==> src/rtl/cmult_share_arb_pkg.sv <==
`default_nettype none
// ============================================================================
//  Module      : cmult_share_arb_pkg
//  Description : Shared types and default widths for the complex-multiplier
//                arbiter and the multiplier it fronts.
//  Revision    : 1.0  initial release
// ============================================================================
package cmult_share_arb_pkg;

   localparam int c_IN_W = 16;
   localparam int c_TW_W = 12;

   typedef enum logic [1:0] {
      IDLE = 2'd0,
      OWN0 = 2'd1,
      OWN1 = 2'd2
   } arb_state_t;

   typedef logic req_id_t;

endpackage
`default_nettype wire

==> src/rtl/cmult_share_arb_tag_pipe.sv <==
`default_nettype none
// ============================================================================
//  Module      : cmult_tag_pipe
//  Description : {valid,id} shift register tracking beats inside the
//                multiplier; the tail is compared against mul_valid_out.
//  Revision    : 1.0  initial release
// ============================================================================
module cmult_tag_pipe
   import cmult_share_arb_pkg::*;
#(
   parameter int MUL_LAT = 4
) (
   input  logic    clk,
   input  logic    rst,
   input  logic    i_load_valid,
   input  req_id_t i_load_id,
   input  logic    i_res_valid,
   output logic    o_tail_valid,
   output logic    o_hit,
   output req_id_t o_hit_id,
   output logic    o_mismatch
);

   logic [MUL_LAT-1:0] r_vld;
   logic [MUL_LAT-1:0] r_id;

   always_ff @(posedge clk) begin
      if (rst) begin
         r_vld <= '0;
         r_id  <= '0;
      end else begin
         for (int i = MUL_LAT - 1; i > 0; i--) begin
            r_vld[i] <= r_vld[i-1];
            r_id[i]  <= r_id[i-1];
         end
         r_vld[0] <= i_load_valid;
         r_id[0]  <= i_load_id;
      end
   end

   assign o_tail_valid = r_vld[MUL_LAT-1];
   assign o_hit        = r_vld[MUL_LAT-1] & i_res_valid;
   assign o_hit_id     = req_id_t'(r_id[MUL_LAT-1]);
   assign o_mismatch   = r_vld[MUL_LAT-1] ^ i_res_valid;

endmodule
`default_nettype wire

==> src/rtl/cmult_share_arb.sv <==
`default_nettype none
// ============================================================================
//  Module      : cmult_share_arb
//  Description : Burst-limited round-robin sharing of one pipelined complex
//                multiplier between two requesters, with result routing.
//  Revision    : 1.0  initial release
// ============================================================================
module cmult_share_arb
   import cmult_share_arb_pkg::*;
#(
   parameter int IN_W      = c_IN_W,
   parameter int TW_W      = c_TW_W,
   parameter int MUL_LAT   = 4,
   parameter int MAX_BURST = 8
) (
   input  logic            clk,
   input  logic            rst,
   input  logic            req0_valid,
   output logic            req0_ready,
   input  logic [IN_W-1:0] req0_re,
   input  logic [IN_W-1:0] req0_im,
   input  logic [TW_W-1:0] req0_tw_re,
   input  logic [TW_W-1:0] req0_tw_im,
   input  logic            req1_valid,
   output logic            req1_ready,
   input  logic [IN_W-1:0] req1_re,
   input  logic [IN_W-1:0] req1_im,
   input  logic [TW_W-1:0] req1_tw_re,
   input  logic [TW_W-1:0] req1_tw_im,
   output logic            mul_valid_in,
   output logic [IN_W-1:0] mul_re,
   output logic [IN_W-1:0] mul_im,
   output logic [TW_W-1:0] mul_tw_re,
   output logic [TW_W-1:0] mul_tw_im,
   input  logic            mul_valid_out,
   input  logic [IN_W-1:0] mul_res_re,
   input  logic [IN_W-1:0] mul_res_im,
   output logic            rsp0_valid,
   output logic [IN_W-1:0] rsp0_re,
   output logic [IN_W-1:0] rsp0_im,
   output logic            rsp1_valid,
   output logic [IN_W-1:0] rsp1_re,
   output logic [IN_W-1:0] rsp1_im,
   output logic            busy,
   output logic            tag_err
);

   localparam int c_BST_W = $clog2(MAX_BURST + 1);
   localparam int c_CNT_W = $clog2(MUL_LAT + 2);

   arb_state_t          r_state, w_state_nxt;
   logic                r_rr;
   logic [c_BST_W-1:0]  r_burst, w_burst_nxt, w_burst_inc;
   logic                w_burst_max;
   logic                w_grant0, w_grant1, w_accept;
   logic [c_CNT_W-1:0]  r_cnt;
   logic                r_mul_valid;
   req_id_t             r_mul_id;
   logic [IN_W-1:0]     r_mul_re, r_mul_im;
   logic [TW_W-1:0]     r_mul_tw_re, r_mul_tw_im;
   logic                r_rsp0_valid, r_rsp1_valid, r_tag_err;
   logic [IN_W-1:0]     r_rsp0_re, r_rsp0_im, r_rsp1_re, r_rsp1_im;
   logic                w_tail_valid, w_hit, w_mismatch;
   req_id_t             w_hit_id;

   assign w_burst_max = (r_burst == c_BST_W'(MAX_BURST));
   assign w_burst_inc = w_burst_max ? r_burst : r_burst + c_BST_W'(1);

   // Grant is purely combinational so a switch of owner costs no bubble.
   always_comb begin
      w_grant0    = 1'b0;
      w_grant1    = 1'b0;
      w_state_nxt = r_state;
      w_burst_nxt = r_burst;
      case (r_state)
         OWN0: begin
            if (req0_valid && !(w_burst_max && req1_valid)) w_grant0 = 1'b1;
            else if (req1_valid)                            w_grant1 = 1'b1;
         end
         OWN1: begin
            if (req1_valid && !(w_burst_max && req0_valid)) w_grant1 = 1'b1;
            else if (req0_valid)                            w_grant0 = 1'b1;
         end
         default: begin
            w_grant0 = req0_valid & (~req1_valid | ~r_rr);
            w_grant1 = req1_valid & (~req0_valid |  r_rr);
         end
      endcase
      if (w_grant0) begin
         w_state_nxt = OWN0;
         w_burst_nxt = (r_state == OWN0) ? w_burst_inc : c_BST_W'(1);
      end else if (w_grant1) begin
         w_state_nxt = OWN1;
         w_burst_nxt = (r_state == OWN1) ? w_burst_inc : c_BST_W'(1);
      end else begin
         w_state_nxt = IDLE;
      end
   end

   assign req0_ready = w_grant0;
   assign req1_ready = w_grant1;
   assign w_accept   = w_grant0 | w_grant1;

   always_ff @(posedge clk) begin
      if (rst) begin
         r_state <= IDLE;
         r_burst <= '0;
         r_rr    <= 1'b0;
      end else begin
         r_state <= w_state_nxt;
         r_burst <= w_burst_nxt;
         if (w_accept) r_rr <= w_grant0;
      end
   end

   // Operand register; data holds when no beat is issued.
   always_ff @(posedge clk) begin
      if (rst) begin
         r_mul_valid <= 1'b0;
         r_mul_id    <= 1'b0;
         r_mul_re    <= '0;
         r_mul_im    <= '0;
         r_mul_tw_re <= '0;
         r_mul_tw_im <= '0;
      end else begin
         r_mul_valid <= w_accept;
         if (w_grant0) begin
            r_mul_id    <= 1'b0;
            r_mul_re    <= req0_re;
            r_mul_im    <= req0_im;
            r_mul_tw_re <= req0_tw_re;
            r_mul_tw_im <= req0_tw_im;
         end else if (w_grant1) begin
            r_mul_id    <= 1'b1;
            r_mul_re    <= req1_re;
            r_mul_im    <= req1_im;
            r_mul_tw_re <= req1_tw_re;
            r_mul_tw_im <= req1_tw_im;
         end
      end
   end

   cmult_tag_pipe #(
      .MUL_LAT (MUL_LAT)
   ) u_tag_pipe (
      .clk          (clk),
      .rst          (rst),
      .i_load_valid (r_mul_valid),
      .i_load_id    (r_mul_id),
      .i_res_valid  (mul_valid_out),
      .o_tail_valid (w_tail_valid),
      .o_hit        (w_hit),
      .o_hit_id     (w_hit_id),
      .o_mismatch   (w_mismatch)
   );

   // A beat leaves the in-flight count when its tag reaches the tail.
   always_ff @(posedge clk) begin
      if (rst) begin
         r_cnt <= '0;
      end else if (w_accept && !w_tail_valid) begin
         r_cnt <= r_cnt + c_CNT_W'(1);
      end else if (!w_accept && w_tail_valid && r_cnt != '0) begin
         r_cnt <= r_cnt - c_CNT_W'(1);
      end
   end

   always_ff @(posedge clk) begin
      if (rst) begin
         r_rsp0_valid <= 1'b0;
         r_rsp1_valid <= 1'b0;
         r_rsp0_re    <= '0;
         r_rsp0_im    <= '0;
         r_rsp1_re    <= '0;
         r_rsp1_im    <= '0;
         r_tag_err    <= 1'b0;
      end else begin
         r_rsp0_valid <= w_hit & (w_hit_id == 1'b0);
         r_rsp1_valid <= w_hit & (w_hit_id == 1'b1);
         if (w_hit && w_hit_id == 1'b0) begin
            r_rsp0_re <= mul_res_re;
            r_rsp0_im <= mul_res_im;
         end
         if (w_hit && w_hit_id == 1'b1) begin
            r_rsp1_re <= mul_res_re;
            r_rsp1_im <= mul_res_im;
         end
         if (w_mismatch) r_tag_err <= 1'b1;
      end
   end

   assign mul_valid_in = r_mul_valid;
   assign mul_re       = r_mul_re;
   assign mul_im       = r_mul_im;
   assign mul_tw_re    = r_mul_tw_re;
   assign mul_tw_im    = r_mul_tw_im;
   assign rsp0_valid   = r_rsp0_valid;
   assign rsp0_re      = r_rsp0_re;
   assign rsp0_im      = r_rsp0_im;
   assign rsp1_valid   = r_rsp1_valid;
   assign rsp1_re      = r_rsp1_re;
   assign rsp1_im      = r_rsp1_im;
   assign busy         = (r_cnt != '0);
   assign tag_err      = r_tag_err;

endmodule
`default_nettype wire
==> config.mk <==
export PLATFORM = ihp-sg13g2
export DESIGN_NAME = cmult_share_arb
export DESIGN_NICKNAME = d
export VERILOG_FILES = /design/src/rtl/cmult_share_arb_pkg.sv /design/src/rtl/cmult_share_arb_tag_pipe.sv /design/src/rtl/cmult_share_arb.sv
export SDC_FILE = /design/constraint.sdc
export NUM_CORES = 1
export LEC_CHECK = 0
export BUFFER_PORTS_ARGS = -buffer_cell sg13g2_buf_1
export CORE_UTILIZATION = 50
export DETAILED_ROUTE_END_ITERATION = 10
export PLACE_DENSITY_LB_ADDON = 0.05
export SYNTH_ARGS = -nofsm -noshare
export SYNTH_HDL_FRONTEND = slang
export SYNTH_SLANG_ARGS = --single-unit
==> constraint.sdc <==
create_clock -name clk -period 3.2 [get_ports clk]
set_input_delay 0.16 -clock clk [delete_from_list [all_inputs] [get_ports clk]]
set_output_delay 0.16 -clock clk [all_outputs]
set_load 0.01 [all_outputs]
==> results of run 1 <==
-- registers in the layout, indices dropped and copies added, names as in the netlist --
name and flops:
mul_im 16, mul_re 16, rsp0_im 16, rsp0_re 16, rsp1_im 16, rsp1_re 16, mul_tw_im 12, mul_tw_re 12
r_burst 4, u_tag_pipe.r_id 4, u_tag_pipe.r_vld 4, r_cnt 3, r_state 2, mul_valid_in 1, r_mul_id 1, r_rr 1
rsp0_valid 1, rsp1_valid 1, tag_err 1
-- area by class of cell --
cell class	count	area, µm²	share of cell area (%)
clock buffers	49	1500	7.95
clock inverters	15	81.6	0.432
inverters	4	25.4	0.134
multi-input cells	670	6010	31.8
flip-flops and latches	143	7010	37.0
tie cells	143	1040	5.49
repair buffers	409	3260	17.2
-- kinds of logic (layout without fill, tap and decap cells) --
group,count (synthesis),in the layout,synth area share (%)
AND/OR/NAND/NOR,418,418,24.4
flip-flops,143,143,50.4
XOR/XNOR,2,2,0.209
AO/OA/AOI/OAI,250,250,18.6
buffers and inverters,82,477,6.28
other,1,143,0.0522
-- power by group through the flow --
| stage | combinational (mW) | clock, mW | sequential [mW] |
|---|---|---|---|
| finish | 0.431 | 2.15 | 2.55 |
| global route | 0.479 | 2.26 | 2.56 |
| CTS | 0.427 | 2.16 | 2.55 |
| detailed placement | 0.400 | 0 | 2.57 |
| global placement | 0.394 | 0 | 2.57 |
| floorplan | 0.268 | 0 | 2.57 |
-- timing repair --
action	4_1_cts	5_1_grt
resized for setup	0	0
hold buffers	32	0
hold endpoints to repair	64	0
-- worst max path at each step --
| stage | slack, ps | to | start | depth (start not counted) |
|---|---|---|---|---|
| finish | 1250 | req0_ready | r_burst[3]$_SDFFE_PP0P_ | 8 |
| global route | 1060 | req0_ready | r_burst[3]$_SDFFE_PP0P_ | 8 |
| CTS | 1250 | req0_ready | r_burst[3]$_SDFFE_PP0P_ | 8 |
| detailed placement | 1490 | mul_tw_im[9]$_SDFFE_PP0P_ | r_burst[3]$_SDFFE_PP0P_ | 9 |
| global placement | 1530 | mul_tw_im[11]$_SDFFE_PP0P_ | req1_valid | 9 |
| floorplan | 2180 | req1_ready | r_burst[0]$_SDFFE_PP0P_ | 8 |
-- worst max-delay path, delay by kind of cell, from the launching register on --
kind	cells	cell delay (ps)
AO/OA/AOI/OAI	2	200
buffers and inverters	4	660
flip-flops	1	200
AND/OR/NAND/NOR	2	370
-- stage by stage --
| stage | power (mW) | worst slack, ps |
|---|---|---|
| floorplan | 2.84 | 2180 |
| global placement | 2.96 | 1530 |
| detailed placement | 2.97 | 1490 |
| CTS | 5.14 | 1250 |
| global route | 5.29 | 1060 |
| finish | 5.13 | 1250 |
-- per-layer routing --
| metal | track usage, % | part of all wire [%] | vias to the layer above |
|---|---|---|---|
| Metal3 | 17.7 | 44 | 122 |
| Metal2 | 28.8 | 54 | 3536 |
| Metal4 | 0.130 | 2.2 | 2 |
| Metal1 | - | - | 4092 |
| Metal5 | 0 | 0.0057 | - |
-- synthesized netlist by cell type --
| library cell | number | area share [%] |
|---|---|---|
| sg13g2_buf_2 | 19 | 1.2 |
| sg13g2_nor2_2 | 3 | 0.24 |
| sg13g2_buf_8 | 11 | 1.9 |
| sg13g2_nor3_2 | 1 | 0.12 |
| sg13g2_and3_1 | 3 | 0.27 |
| sg13g2_or2_1 | 58 | 3.8 |
| sg13g2_and2_1 | 58 | 3.8 |
| sg13g2_nand3_1 | 4 | 0.26 |
| sg13g2_nor2b_1 | 14 | 0.91 |
| sg13g2_a21o_1 | 1 | 0.091 |
| sg13g2_a221oi_1 | 56 | 5.9 |
| sg13g2_buf_1 | 43 | 2.2 |
| sg13g2_or3_1 | 1 | 0.091 |
| sg13g2_dfrbpq_1 | 143 | 50 |
| sg13g2_or4_1 | 1 | 0.10 |
| sg13g2_nor3_1 | 6 | 0.39 |
| sg13g2_inv_1 | 2 | 0.078 |
| sg13g2_nand3b_1 | 5 | 0.46 |
| sg13g2_buf_4 | 4 | 0.42 |
| sg13g2_buf_16 | 1 | 0.33 |
| sg13g2_nand2b_1 | 2 | 0.13 |
| sg13g2_a21oi_1 | 185 | 12 |
| sg13g2_xor2_1 | 1 | 0.10 |
| sg13g2_tiehi | 1 | 0.052 |
| sg13g2_xnor2_1 | 1 | 0.10 |
| sg13g2_nand2_1 | 245 | 13 |
| sg13g2_inv_2 | 2 | 0.10 |
| sg13g2_nor2b_2 | 2 | 0.18 |
| sg13g2_nor2_1 | 10 | 0.52 |
| sg13g2_a21oi_2 | 1 | 0.10 |
| sg13g2_nor4_1 | 3 | 0.24 |
| sg13g2_nand4_1 | 2 | 0.16 |
| sg13g2_o21ai_1 | 7 | 0.46 |
==> flow_summary.rst, run 1 <==
.. list-table::
   :header-rows: 1

   * - Metric
     - Value
   * - Result of the run
     - finished, violations left
   * - Violated checks
     - max-fanout violations
   * - DR WL Metal4
     - 772 µm
   * - Sequential share of the synthesized area
     - 50.4%
   * - Metal3 wirelength from detailed routing
     - 15.3 mm
   * - Cell count after placement
     - 1337
   * - IR drop worst, VDD
     - approximately 4200 µV
   * - RR Endpoint
     - mul_tw_im[9]$_SDFFE_PP0P_
   * - IO Port Bufs
     - between 200 and 300
   * - P_leak
     - 610 nW
   * - Placeable core area
     - 27000 µm²
   * - DP HPWL
     - around 27 mm
   * - Number of setup buffers added after CTS
     - 0
   * - Synth-to-layout area growth
     - 36.2%
   * - Number of remaining DRC errors
     - 0
   * - Die area
     - 40700 µm²
   * - Global-route wire length before repair
     - 54.1 mm
   * - Placed Area
     - around 17000 µm²
   * - CTS clock-pin slew for the worst setup and hold paths
     - ~30 ps
   * - Number of antenna violations at the first check in global routing
     - 0
   * - Max-cap check violation count
     - 0
   * - Maximum number of pins on one net before global-route repair
     - 17
   * - Beginning of the worst hold path
     - rst
   * - Pins over their fanout limit
     - 1
   * - Worst min-delay path class
     - in -> reg
   * - Most used cells in the layout excluding fill and tap cells
     - 377 x sg13g2_buf_1, 245 x sg13g2_nand2_1, 185 x sg13g2_a21oi_1, 143 x sg13g2_dfrbpq_1, 143 x sg13g2_tiehi
   * - Type of the setup path with the least slack
     - reg -> out
   * - Post-route fraction of the period consumed by the critical path
     - between 60% and 70%
   * - Worst clock skew
     - 6.25 ps
   * - Average wire per standard cell
     - around 24 µm
   * - Number of non-filler instances in the completed layout
     - approximately 1400
   * - Initial Utilization
     - 51.5%
   * - Internal Dissipation
     - 4.19 mW
   * - Switching share of total power
     - approximately 18%
   * - Via count normalized by instance count
     - 5.41
   * - Cell Chain, Critical Path
     - nor2b_2, a21oi_1, nor3_2, buf_1, buf_1, buf_1, a21oi_2, buf_1
   * - Via count
     - 7752
   * - Post-synth cell types
     - 33
   * - Number of iterations in the first detailed-routing pass
     - 4
   * - Design Area, Final
     - 18900 µm²
   * - Count of mapped cells out of synthesis
     - ~900
   * - RSZ-0062 raised after global routing
     - false
   * - Clock tree from TritonCTS
     - done
   * - Sum of negative setup slack
     - 0 ps
   * - Worst-Skew Late Latency
     - 370 ps
   * - Metal2 Routed Length
     - 18.7 mm
   * - Cell count of the worst reg-to-reg path
     - 9
   * - Seq cells post-synth
     - roughly 140
   * - Leftover overflow at the end of global routing
     - 0
   * - Fraction of final layout cells sized beyond drive strength 1
     - under 10%
   * - Core occupancy in the finished layout
     - 70.1%
   * - Via count of the first global-routing pass
     - 7976
   * - Headroom to the max-slew limit
     - 87.8%
   * - I/O pin cnt
     - 276
   * - All-layer global routing usage
     - 11.3%
   * - Worst Hold Endpoint
     - mul_im[0]$_SDFFE_PP0P_
   * - Arr. time, crit path
     - 1790 ps
   * - Sequential share of power
     - 49.7%
   * - Max Clock Freq
     - just over 500 MHz
   * - Worst-margin pin slew
     - 306 ps
   * - Buffer type at the clock tree root
     - sg13g2_buf_8
   * - Number of DRC markers in iteration 0
     - 432
   * - Cts bufs inserted
     - 49
   * - Nature of the critical path endpoint
     - primary output
   * - Critical path data required time
     - 3040 ps
   * - DRT Wirelength
     - 34.8 mm
   * - Commonest non-fill, non-tap cell in the layout
     - sg13g2_buf_1
   * - Power per Cell Area
     - between 200 and 300 nW/µm²
   * - Count of yosys warnings during synthesis
     - 1
   * - Cell with the largest stage delay on the worst path
     - sg13g2_nor3_2
   * - Number of endpoints with negative hold slack in the final report
     - 0
   * - Power share of the clock group
     - 41.9%
   * - Die width
     - 202 µm
   * - Portion of total power attributed to combinational logic
     - 8.4%
   * - Clock H-tree levels
     - 5
   * - Count of cells along the worst hold path
     - 2
   * - Crit path time final
     - just under 2000 ps
   * - Netlist area before placement
     - 13900 µm²
   * - CP Max Fanout
     - 8
   * - Weighted congestion at the end of routability-driven global placement
     - 0.594
   * - Number of nets still failing antenna checks after routing
     - 0
   * - Total of fill cells in the finished design
     - 1357
   * - Delay of the slowest cell on the worst path
     - 230 ps
   * - Count of inserted tapcells
     - 0
   * - TritonCTS Sinks
     - between 100 and 150
   * - Number of placement rows
     - 43
   * - Maximum count of clock buffers along a single path
     - 3
   * - Switching power
     - 0.943 mW
   * - Vert. Die Dim
     - 202 µm
   * - Startpoint Class
     - flop
   * - Worst flop-to-flop path startpoint
     - r_burst[3]$_SDFFE_PP0P_
   * - Count of final max-slew check failures
     - 0
   * - Crit-path most repeated cell
     - sg13g2_buf_1
   * - Count of antenna diodes in the layout
     - 0
   * - Net count of the finished layout
     - roughly 1600
   * - Final hold slack
     - 38.4 ps
   * - Register-to-register setup slack
     - ~1500 ps
   * - Number of endpoints failing setup at the final stage
     - 0
   * - Synthesized area divided by synthesized cell count
     - between 15 and 20 µm²
(Power assumes the default switching activity.)
==> run 2, diff against run 1 <==
==> constraint.sdc (replaced) <==
create_clock -name clk -period 2 [get_ports clk]
set_input_delay 0.1 -clock clk [delete_from_list [all_inputs] [get_ports clk]]
set_output_delay 0.1 -clock clk [all_outputs]
set_load 0.01 [all_outputs]
==> flow_summary.rst, run 2 (synthesis gave the netlist of run 1 again) <==
.. list-table::
   :header-rows: 1

   * - Metric
     - Value
   * - Result of the run
     - finished, violations left
   * - Violated checks
     - max-fanout violations
   * - Synth-to-layout area growth
     - 48.3%
   * - Cell with the largest stage delay on the worst path
     - sg13g2_dlygate4sd3_1
   * - Commonest non-fill, non-tap cell in the layout
     - sg13g2_buf_1
   * - DRT Wirelength
     - 37.1 mm (+6.6%)
   * - Initial Utilization
     - 51.5% (unchanged)
   * - CP Max Fanout
     - 8 (unchanged)
   * - Post-placement setup slack
     - 526 ps (-964 ps)
   * - Cell Chain, Critical Path
     - nor2b_2, a21oi_1, nor3_2, buf_2, buf_1, buf_1, a221oi_1, a21oi_1, dlygate4sd3_1
   * - Cell count of the worst reg-to-reg path
     - 9 (unchanged)
   * - Vert. Die Dim
     - 202 µm (unchanged)
   * - Worst-Skew Late Latency
     - 370 ps (about the same)
   * - Via count
     - 8350 (+7.7%)
   * - Cts bufs inserted
     - 49 (unchanged)
   * - Switching share of total power
     - 18.3% (-0.080 points)
   * - Internal Dissipation
     - 6.86 mW (+64%)
   * - Startpoint Class
     - flop
   * - Count of final max-slew check failures
     - 0 (unchanged)
   * - Placeable core area
     - 27000 µm² (unchanged)
   * - Switching power
     - 1.53 mW (+63%)
   * - Number of placement rows
     - 43 (unchanged)
   * - Fraction of final layout cells sized beyond drive strength 1
     - 4.22% (+0.18 points)
   * - Die width
     - 202 µm (unchanged)
   * - CTS clock-pin slew for the worst setup and hold paths
     - 20 ps (about the same)
   * - Number of antenna violations at the first check in global routing
     - 0 (unchanged)
   * - Average wire per standard cell
     - 24.1 µm (-0.76%)
   * - Count of antenna diodes in the layout
     - 0 (unchanged)
   * - Global-route wire length before repair
     - 58.4 mm (+8.0%)
   * - All-layer global routing usage
     - 12.2% (+0.81 points)
   * - Register-to-register setup slack
     - 150 ps (-1320 ps)
   * - Number of nets still failing antenna checks after routing
     - 0 (unchanged)
   * - Buffer type at the clock tree root
     - sg13g2_buf_8
   * - RR Endpoint
     - mul_tw_re[1]$_SDFFE_PP0P_
   * - Power share of the clock group
     - 41.0% (-0.9 points)
   * - Clock tree from TritonCTS
     - done
   * - Clock H-tree levels
     - 5 (unchanged)
   * - Maximum count of clock buffers along a single path
     - 3 (unchanged)
   * - Power per Cell Area
     - 407 nW/µm² (+50%)
   * - Worst flop-to-flop path startpoint
     - r_burst[3]$_SDFFE_PP0P_
   * - Nature of the critical path endpoint
     - flop
   * - Worst min-delay path class
     - in -> reg
   * - Count of inserted tapcells
     - 0 (unchanged)
   * - Worst setup slack after layout
     - 154 ps (-1100 ps)
   * - TritonCTS Sinks
     - 143 (unchanged)
   * - Worst Hold Endpoint
     - mul_im[7]$_SDFFE_PP0P_
   * - Most used cells in the layout excluding fill and tap cells
     - 376 x sg13g2_buf_1, 245 x sg13g2_nand2_1, 185 x sg13g2_a21oi_1, 143 x sg13g2_dfrbpq_1, 143 x sg13g2_tiehi
   * - Number of iterations in the first detailed-routing pass
     - 4 (unchanged)
   * - Core occupancy in the finished layout
     - 76.3% (+6.3 points)
   * - Beginning of the worst hold path
     - req0_im[7]
   * - Net count of the finished layout
     - 1675 (+6.8%)
   * - Crit path time final
     - 1850 ps
   * - Weighted congestion at the end of routability-driven global placement
     - 0.584 (-1.6%)
   * - Type of the setup path with the least slack
     - reg -> reg
   * - Max Clock Freq
     - ~540 MHz
   * - P_leak
     - 546 nW (-11%)
   * - Max-cap check violation count
     - 0 (unchanged)
   * - Leftover overflow at the end of global routing
     - 0 (unchanged)
   * - Design Area, Final
     - 20600 µm² (+8.9%)
   * - Portion of total power attributed to combinational logic
     - 10.4% (+2.0 points)
   * - Delay of the slowest cell on the worst path
     - 390 ps (+160 ps)
   * - Number of remaining DRC errors
     - 0 (unchanged)
   * - I/O pin cnt
     - 276 (unchanged)
   * - Worst clock skew
     - 5.43 ps (-0.810 ps)
   * - Via count of the first global-routing pass
     - 8526 (+6.9%)
   * - Total of fill cells in the finished design
     - 1199 (-12%)
   * - IR drop worst, VDD
     - 22900 µV (+440%)
   * - Count of cells along the worst hold path
     - 4 (+2)
   * - Number of DRC markers in iteration 0
     - 532 (+23%)
   * - Die area
     - 40700 µm² (unchanged)
   * - Post-route fraction of the period consumed by the critical path
     - between 90% and 100%
   * - First element of the critical path
     - r_burst[3]$_SDFFE_PP0P_
   * - Pins over their fanout limit
     - 1 (unchanged)
   * - Number of endpoints with negative hold slack in the final report
     - 0 (unchanged)
   * - Arr. time, crit path
     - 2090 ps (+300 ps)
   * - Placed Area
     - 16900 µm² (+0.23%)
   * - Number of endpoints failing setup at the final stage
     - 0 (unchanged)
   * - IO Port Bufs
     - 275 (unchanged)
   * - DP HPWL
     - 27.3 mm (-0.68%)
   * - Headroom to the max-slew limit
     - 88.8% (+0.96 points)
   * - Sequential share of power
     - 48.6% (-1.1 points)
   * - Final hold slack
     - 15.8 ps (-22.7 ps)
   * - Maximum number of pins on one net before global-route repair
     - 17 (unchanged)
   * - Via count normalized by instance count
     - 5.43 (+0.30%)
   * - Sum of negative setup slack
     - 0 ps (unchanged)
   * - RSZ-0062 raised after global routing
     - false
   * - Worst-margin pin slew
     - 282 ps (-24.0 ps)
   * - Critical path data required time
     - 2250 ps (-790 ps)
run 2: how the worst max path moves through the flow:
stage,end,depth (start not counted)
detailed placement,mul_re[4]$_SDFFE_PP0P_,9
floorplan,mul_tw_im[7]$_SDFFE_PP0P_,9
global placement,mul_im[0]$_SDFFE_PP0P_,8
finish,mul_tw_re[1]$_SDFFE_PP0P_,9
CTS,mul_re[4]$_SDFFE_PP0P_,11
global route,mul_tw_re[7]$_SDFFE_PP0P_,9
run 2: critical path, delay by kind of cell, from the launching register on:
family,cells,cell delay (ps)
flops,1,200
compound gates,3,310
buf+inv,4,850
simple gates,2,350
run 2: layout make-up:
class	count	area, µm²	share of cell area [%]
sequential	143	7010	34.0
multi-input combinational	670	6010	29.1
timing repair buffer	515	4950	24.0
clock buffer	49	1500	7.30
tie	143	1040	5.04
clock inverter	15	81.6	0.396
inverter	4	25.4	0.123
run 2: power by group through the flow:
stage	Sequential, mW	Combinational, mW	Clock, mW
global route	4.09	0.955	3.62
finish	4.08	0.869	3.44
global placement	4.11	0.635	0
detailed placement	4.11	0.642	0
CTS	4.08	0.844	3.47
floorplan	4.12	0.429	0
run 2: per-layer routing:
metal   global-route usage, %  vias to the layer above  wire length, µm
Metal1                      -                     4304                -
Metal2                   31.0                     3836            19600
Metal3                   18.8                      206            16200
Metal4                  0.282                        4             1320
Metal5                      0                        -               12
run 2: stage by stage:
stage	total power [mW]	cells
3_3_place_gp	4.74	1341
5_1_grt	8.66	1539
4_1_cts	8.39	1537
6_report	8.39	1539
3_5_place_dp	4.75	1341
2_1_floorplan	4.55	1038
run 2: timing repair:
action	in CTS	in global routing
hold endpoints to repair	120	0
endpoints found under the setup margin	0	14
resized for setup	0	2
setup buffers	0	2
hold buffers	132	0
==> run 3, diff against run 2 <==
--- a/config.mk
+++ b/config.mk
@@ -7,6 +7,7 @@
 export LEC_CHECK = 0
 export BUFFER_PORTS_ARGS = -buffer_cell sg13g2_buf_1
 export CORE_UTILIZATION = 50
+export CTS_BUF_LIST = sg13g2_buf_4 sg13g2_buf_8
 export DETAILED_ROUTE_END_ITERATION = 10
 export PLACE_DENSITY_LB_ADDON = 0.05
 export SYNTH_ARGS = -nofsm -noshare
==> flow_summary.rst, run 3 (synthesis gave the netlist of run 1 again) <==
.. list-table::
   :header-rows: 1

   * - Metric
     - Value
   * - Delay of the slowest cell on the worst path
     - 230 ps (-160 ps)
   * - Arr. time, crit path
     - 1620 ps (-470 ps)
   * - Crit path time final
     - 1720 ps (-124 ps)
   * - Number of iterations in the first detailed-routing pass
     - 4 (unchanged)
   * - Via count of the first global-routing pass
     - 7951 (-6.7%)
   * - Beginning of the worst hold path
     - mul_res_im[5]
   * - Synth-to-layout area growth
     - 33.8%
   * - Headroom to the max-slew limit
     - 88.8% (about the same)
   * - Max Clock Freq
     - 581 MHz (+7.2%)
   * - Number of DRC markers in iteration 0
     - 402 (-24%)
   * - Clock H-tree levels
     - 5 (unchanged)
   * - Type of the setup path with the least slack
     - reg -> out
   * - Initial Utilization
     - 51.5% (unchanged)
   * - Leftover overflow at the end of global routing
     - 0 (unchanged)
   * - Buffer type at the clock tree root
     - sg13g2_buf_8
   * - Cell with the largest stage delay on the worst path
     - sg13g2_buf_1
   * - Fraction of final layout cells sized beyond drive strength 1
     - 4.39% (+0.16 points)
   * - IO Port Bufs
     - 275 (unchanged)
   * - RSZ-0062 raised after global routing
     - false
   * - Maximum count of clock buffers along a single path
     - 3 (unchanged)
   * - Post-placement setup slack
     - 526 ps (unchanged)
   * - Net count of the finished layout
     - 1572 (-6.1%)
   * - DRT Wirelength
     - 34.6 mm (-6.7%)
   * - Cts repair resizes
     - 0 (unchanged)
   * - Die area
     - 40700 µm² (unchanged)
   * - Placed Area
     - 16900 µm² (unchanged)
   * - Number of non-filler instances in the completed layout
     - 1436 (-6.7%)
   * - Violated checks
     - max-fanout violations
   * - Worst flop-to-flop path startpoint
     - r_burst[3]$_SDFFE_PP0P_
   * - Most used cells in the layout excluding fill and tap cells
     - 376 x sg13g2_buf_1, 245 x sg13g2_nand2_1, 185 x sg13g2_a21oi_1, 143 x sg13g2_dfrbpq_1, 143 x sg13g2_tiehi
   * - Pins over their fanout limit
     - 1 (unchanged)
   * - Worst-Skew Late Latency
     - 300 ps (-70 ps)
   * - Placeable core area
     - 27000 µm² (unchanged)
   * - Final hold slack
     - 10.7 ps (-5.04 ps)
   * - Commonest non-fill, non-tap cell in the layout
     - sg13g2_buf_1
   * - TritonCTS Sinks
     - 143 (unchanged)
   * - Global-route wire length before repair
     - 54.2 mm (-7.2%)
   * - Worst min-delay path class
     - in -> reg
   * - Number of nets still failing antenna checks after routing
     - 0 (unchanged)
   * - Via count
     - 7725 (-7.5%)
   * - Number of endpoints with negative hold slack in the final report
     - 0 (unchanged)
   * - Critical path data required time
     - 1900 ps (-350 ps)
   * - First element of the critical path
     - r_burst[3]$_SDFFE_PP0P_
   * - Crit-path most repeated cell
     - sg13g2_buf_1
   * - Family with the most delay on the worst path
     - buffers and inverters
   * - Sum of negative setup slack
     - 0 ps (unchanged)
   * - Number of antenna violations at the first check in global routing
     - 0 (unchanged)
   * - Worst setup slack after layout
     - 278 ps (+124 ps)
   * - Count of final max-slew check failures
     - 0 (unchanged)
   * - Vert. Die Dim
     - 202 µm (unchanged)
   * - All-layer global routing usage
     - 11.3% (-0.82 points)
   * - CTS clock-pin slew for the worst setup and hold paths
     - 30 ps (about the same)
   * - Count of inserted tapcells
     - 0 (unchanged)
   * - Startpoint Class
     - flop
   * - Number of placement rows
     - 43 (unchanged)
   * - DP HPWL
     - 27.3 mm (unchanged)
   * - IR drop worst, VDD
     - 5210 µV (-77%)
   * - Overall power after layout
     - 7.52 mW (-10%)
   * - Power per Cell Area
     - 405 nW/µm² (-0.63%)
   * - Average wire per standard cell
     - 24.1 µm (about the same)
   * - Max-cap check violation count
     - 0 (unchanged)
   * - Weighted congestion at the end of routability-driven global placement
     - 0.584 (unchanged)
   * - Die width
     - 202 µm (unchanged)
   * - I/O pin cnt
     - 276 (unchanged)
   * - P_leak
     - 616 nW (+13%)
   * - Nature of the critical path endpoint
     - primary output
   * - Result of the run
     - finished, violations left
   * - Number of remaining DRC errors
     - 0 (unchanged)
   * - Via count normalized by instance count
     - 5.38 (-0.85%)
   * - Cell count after placement
     - 1341 (unchanged)
   * - Worst-margin pin slew
     - 280 ps (-1.98 ps)
   * - Design Area, Final
     - 18600 µm² (-9.8%)
   * - Count of antenna diodes in the layout
     - 0 (unchanged)
   * - Worst clock skew
     - 6.66 ps (+1.23 ps)
   * - CP Max Fanout
     - 8 (unchanged)
   * - Number of endpoints failing setup at the final stage
     - 0 (unchanged)
   * - Cts bufs inserted
     - 49 (unchanged)
   * - Post-route fraction of the period consumed by the critical path
     - 86.1% (-6.2 points)
   * - Register-to-register setup slack
     - 500 ps (+350 ps)
   * - Cell Chain, Critical Path
     - nor2b_2, a21oi_1, nor3_2, buf_1, buf_1, a21oi_2, buf_1
   * - Buf+Inv Stages, Crit Path
     - 3 (-1)
   * - Maximum number of pins on one net before global-route repair
     - 17 (unchanged)
   * - Clock tree from TritonCTS
     - done
   * - Core occupancy in the finished layout
     - 68.9% (-7.5 points)
-- run 3: cell count changes in the layout (fill, tap and decap cells not counted) --
cell	change
sg13g2_dlygate4sd3_1	-101
sg13g2_buf_16	-16
sg13g2_buf_8	+16
sg13g2_buf_2	-2
-- run 3: worst paths after layout --
kind                                                        to  depth (start not counted)
worst max-delay path                                req0_ready                          7
worst max register to register          mul_re[0]$_SDFFE_PP0P_                          8
worst min register to register  u_tag_pipe.r_vld[1]$_SDFF_PP0_                          1
worst min-delay path                   rsp1_im[5]$_SDFFE_PP0P_                          3
-- run 3: final cells by class --
| cell class | count | area, µm² |
|---|---|---|
| Fill cell | 1389 | 8400 |
| Clock inverter | 15 | 81.6 |
| Timing Repair Buffer | 412 | 3280 |
| Clock buffer | 49 | 1160 |
| Inverter | 4 | 25.4 |
| Multi-Input combinational cell | 670 | 6010 |
| Sequential cell | 143 | 7010 |
| Tie cell | 143 | 1040 |
-- run 3: worst register-to-register path: stages, from the launching register on --
cell	delay, ps
sg13g2_dfrbpq_1	200
sg13g2_nor2b_2	150
sg13g2_a21oi_1	100
sg13g2_nor3_2	220
sg13g2_buf_1	190
sg13g2_buf_2	130
sg13g2_buf_1	160
sg13g2_a221oi_1	120
sg13g2_a21oi_1	100
-- run 3: metal layers --
| metal | global-route usage, % | routed length [µm] | vias up |
|---|---|---|---|
| Metal2 | 27.9 | 18000 | 3498 |
| Metal3 | 18.3 | 15800 | 130 |
| Metal4 | 0.260 | 844 | 0 |
| Metal5 | 0 | 0 | - |
| Metal1 | - | - | 4097 |
-- run 3: where the power goes --
group	internal [mW]	total, mW	switching [mW]
registers	4.03	4.08	0.0493
logic	0.286	0.689	0.403
clock network	1.81	2.75	0.940
total	6.13	7.52	1.39
-- run 3: what timing repair did --
action	4_1_cts	5_1_grt
setup buffers	0	0
hold endpoints to repair	60	0
hold buffers	31	0
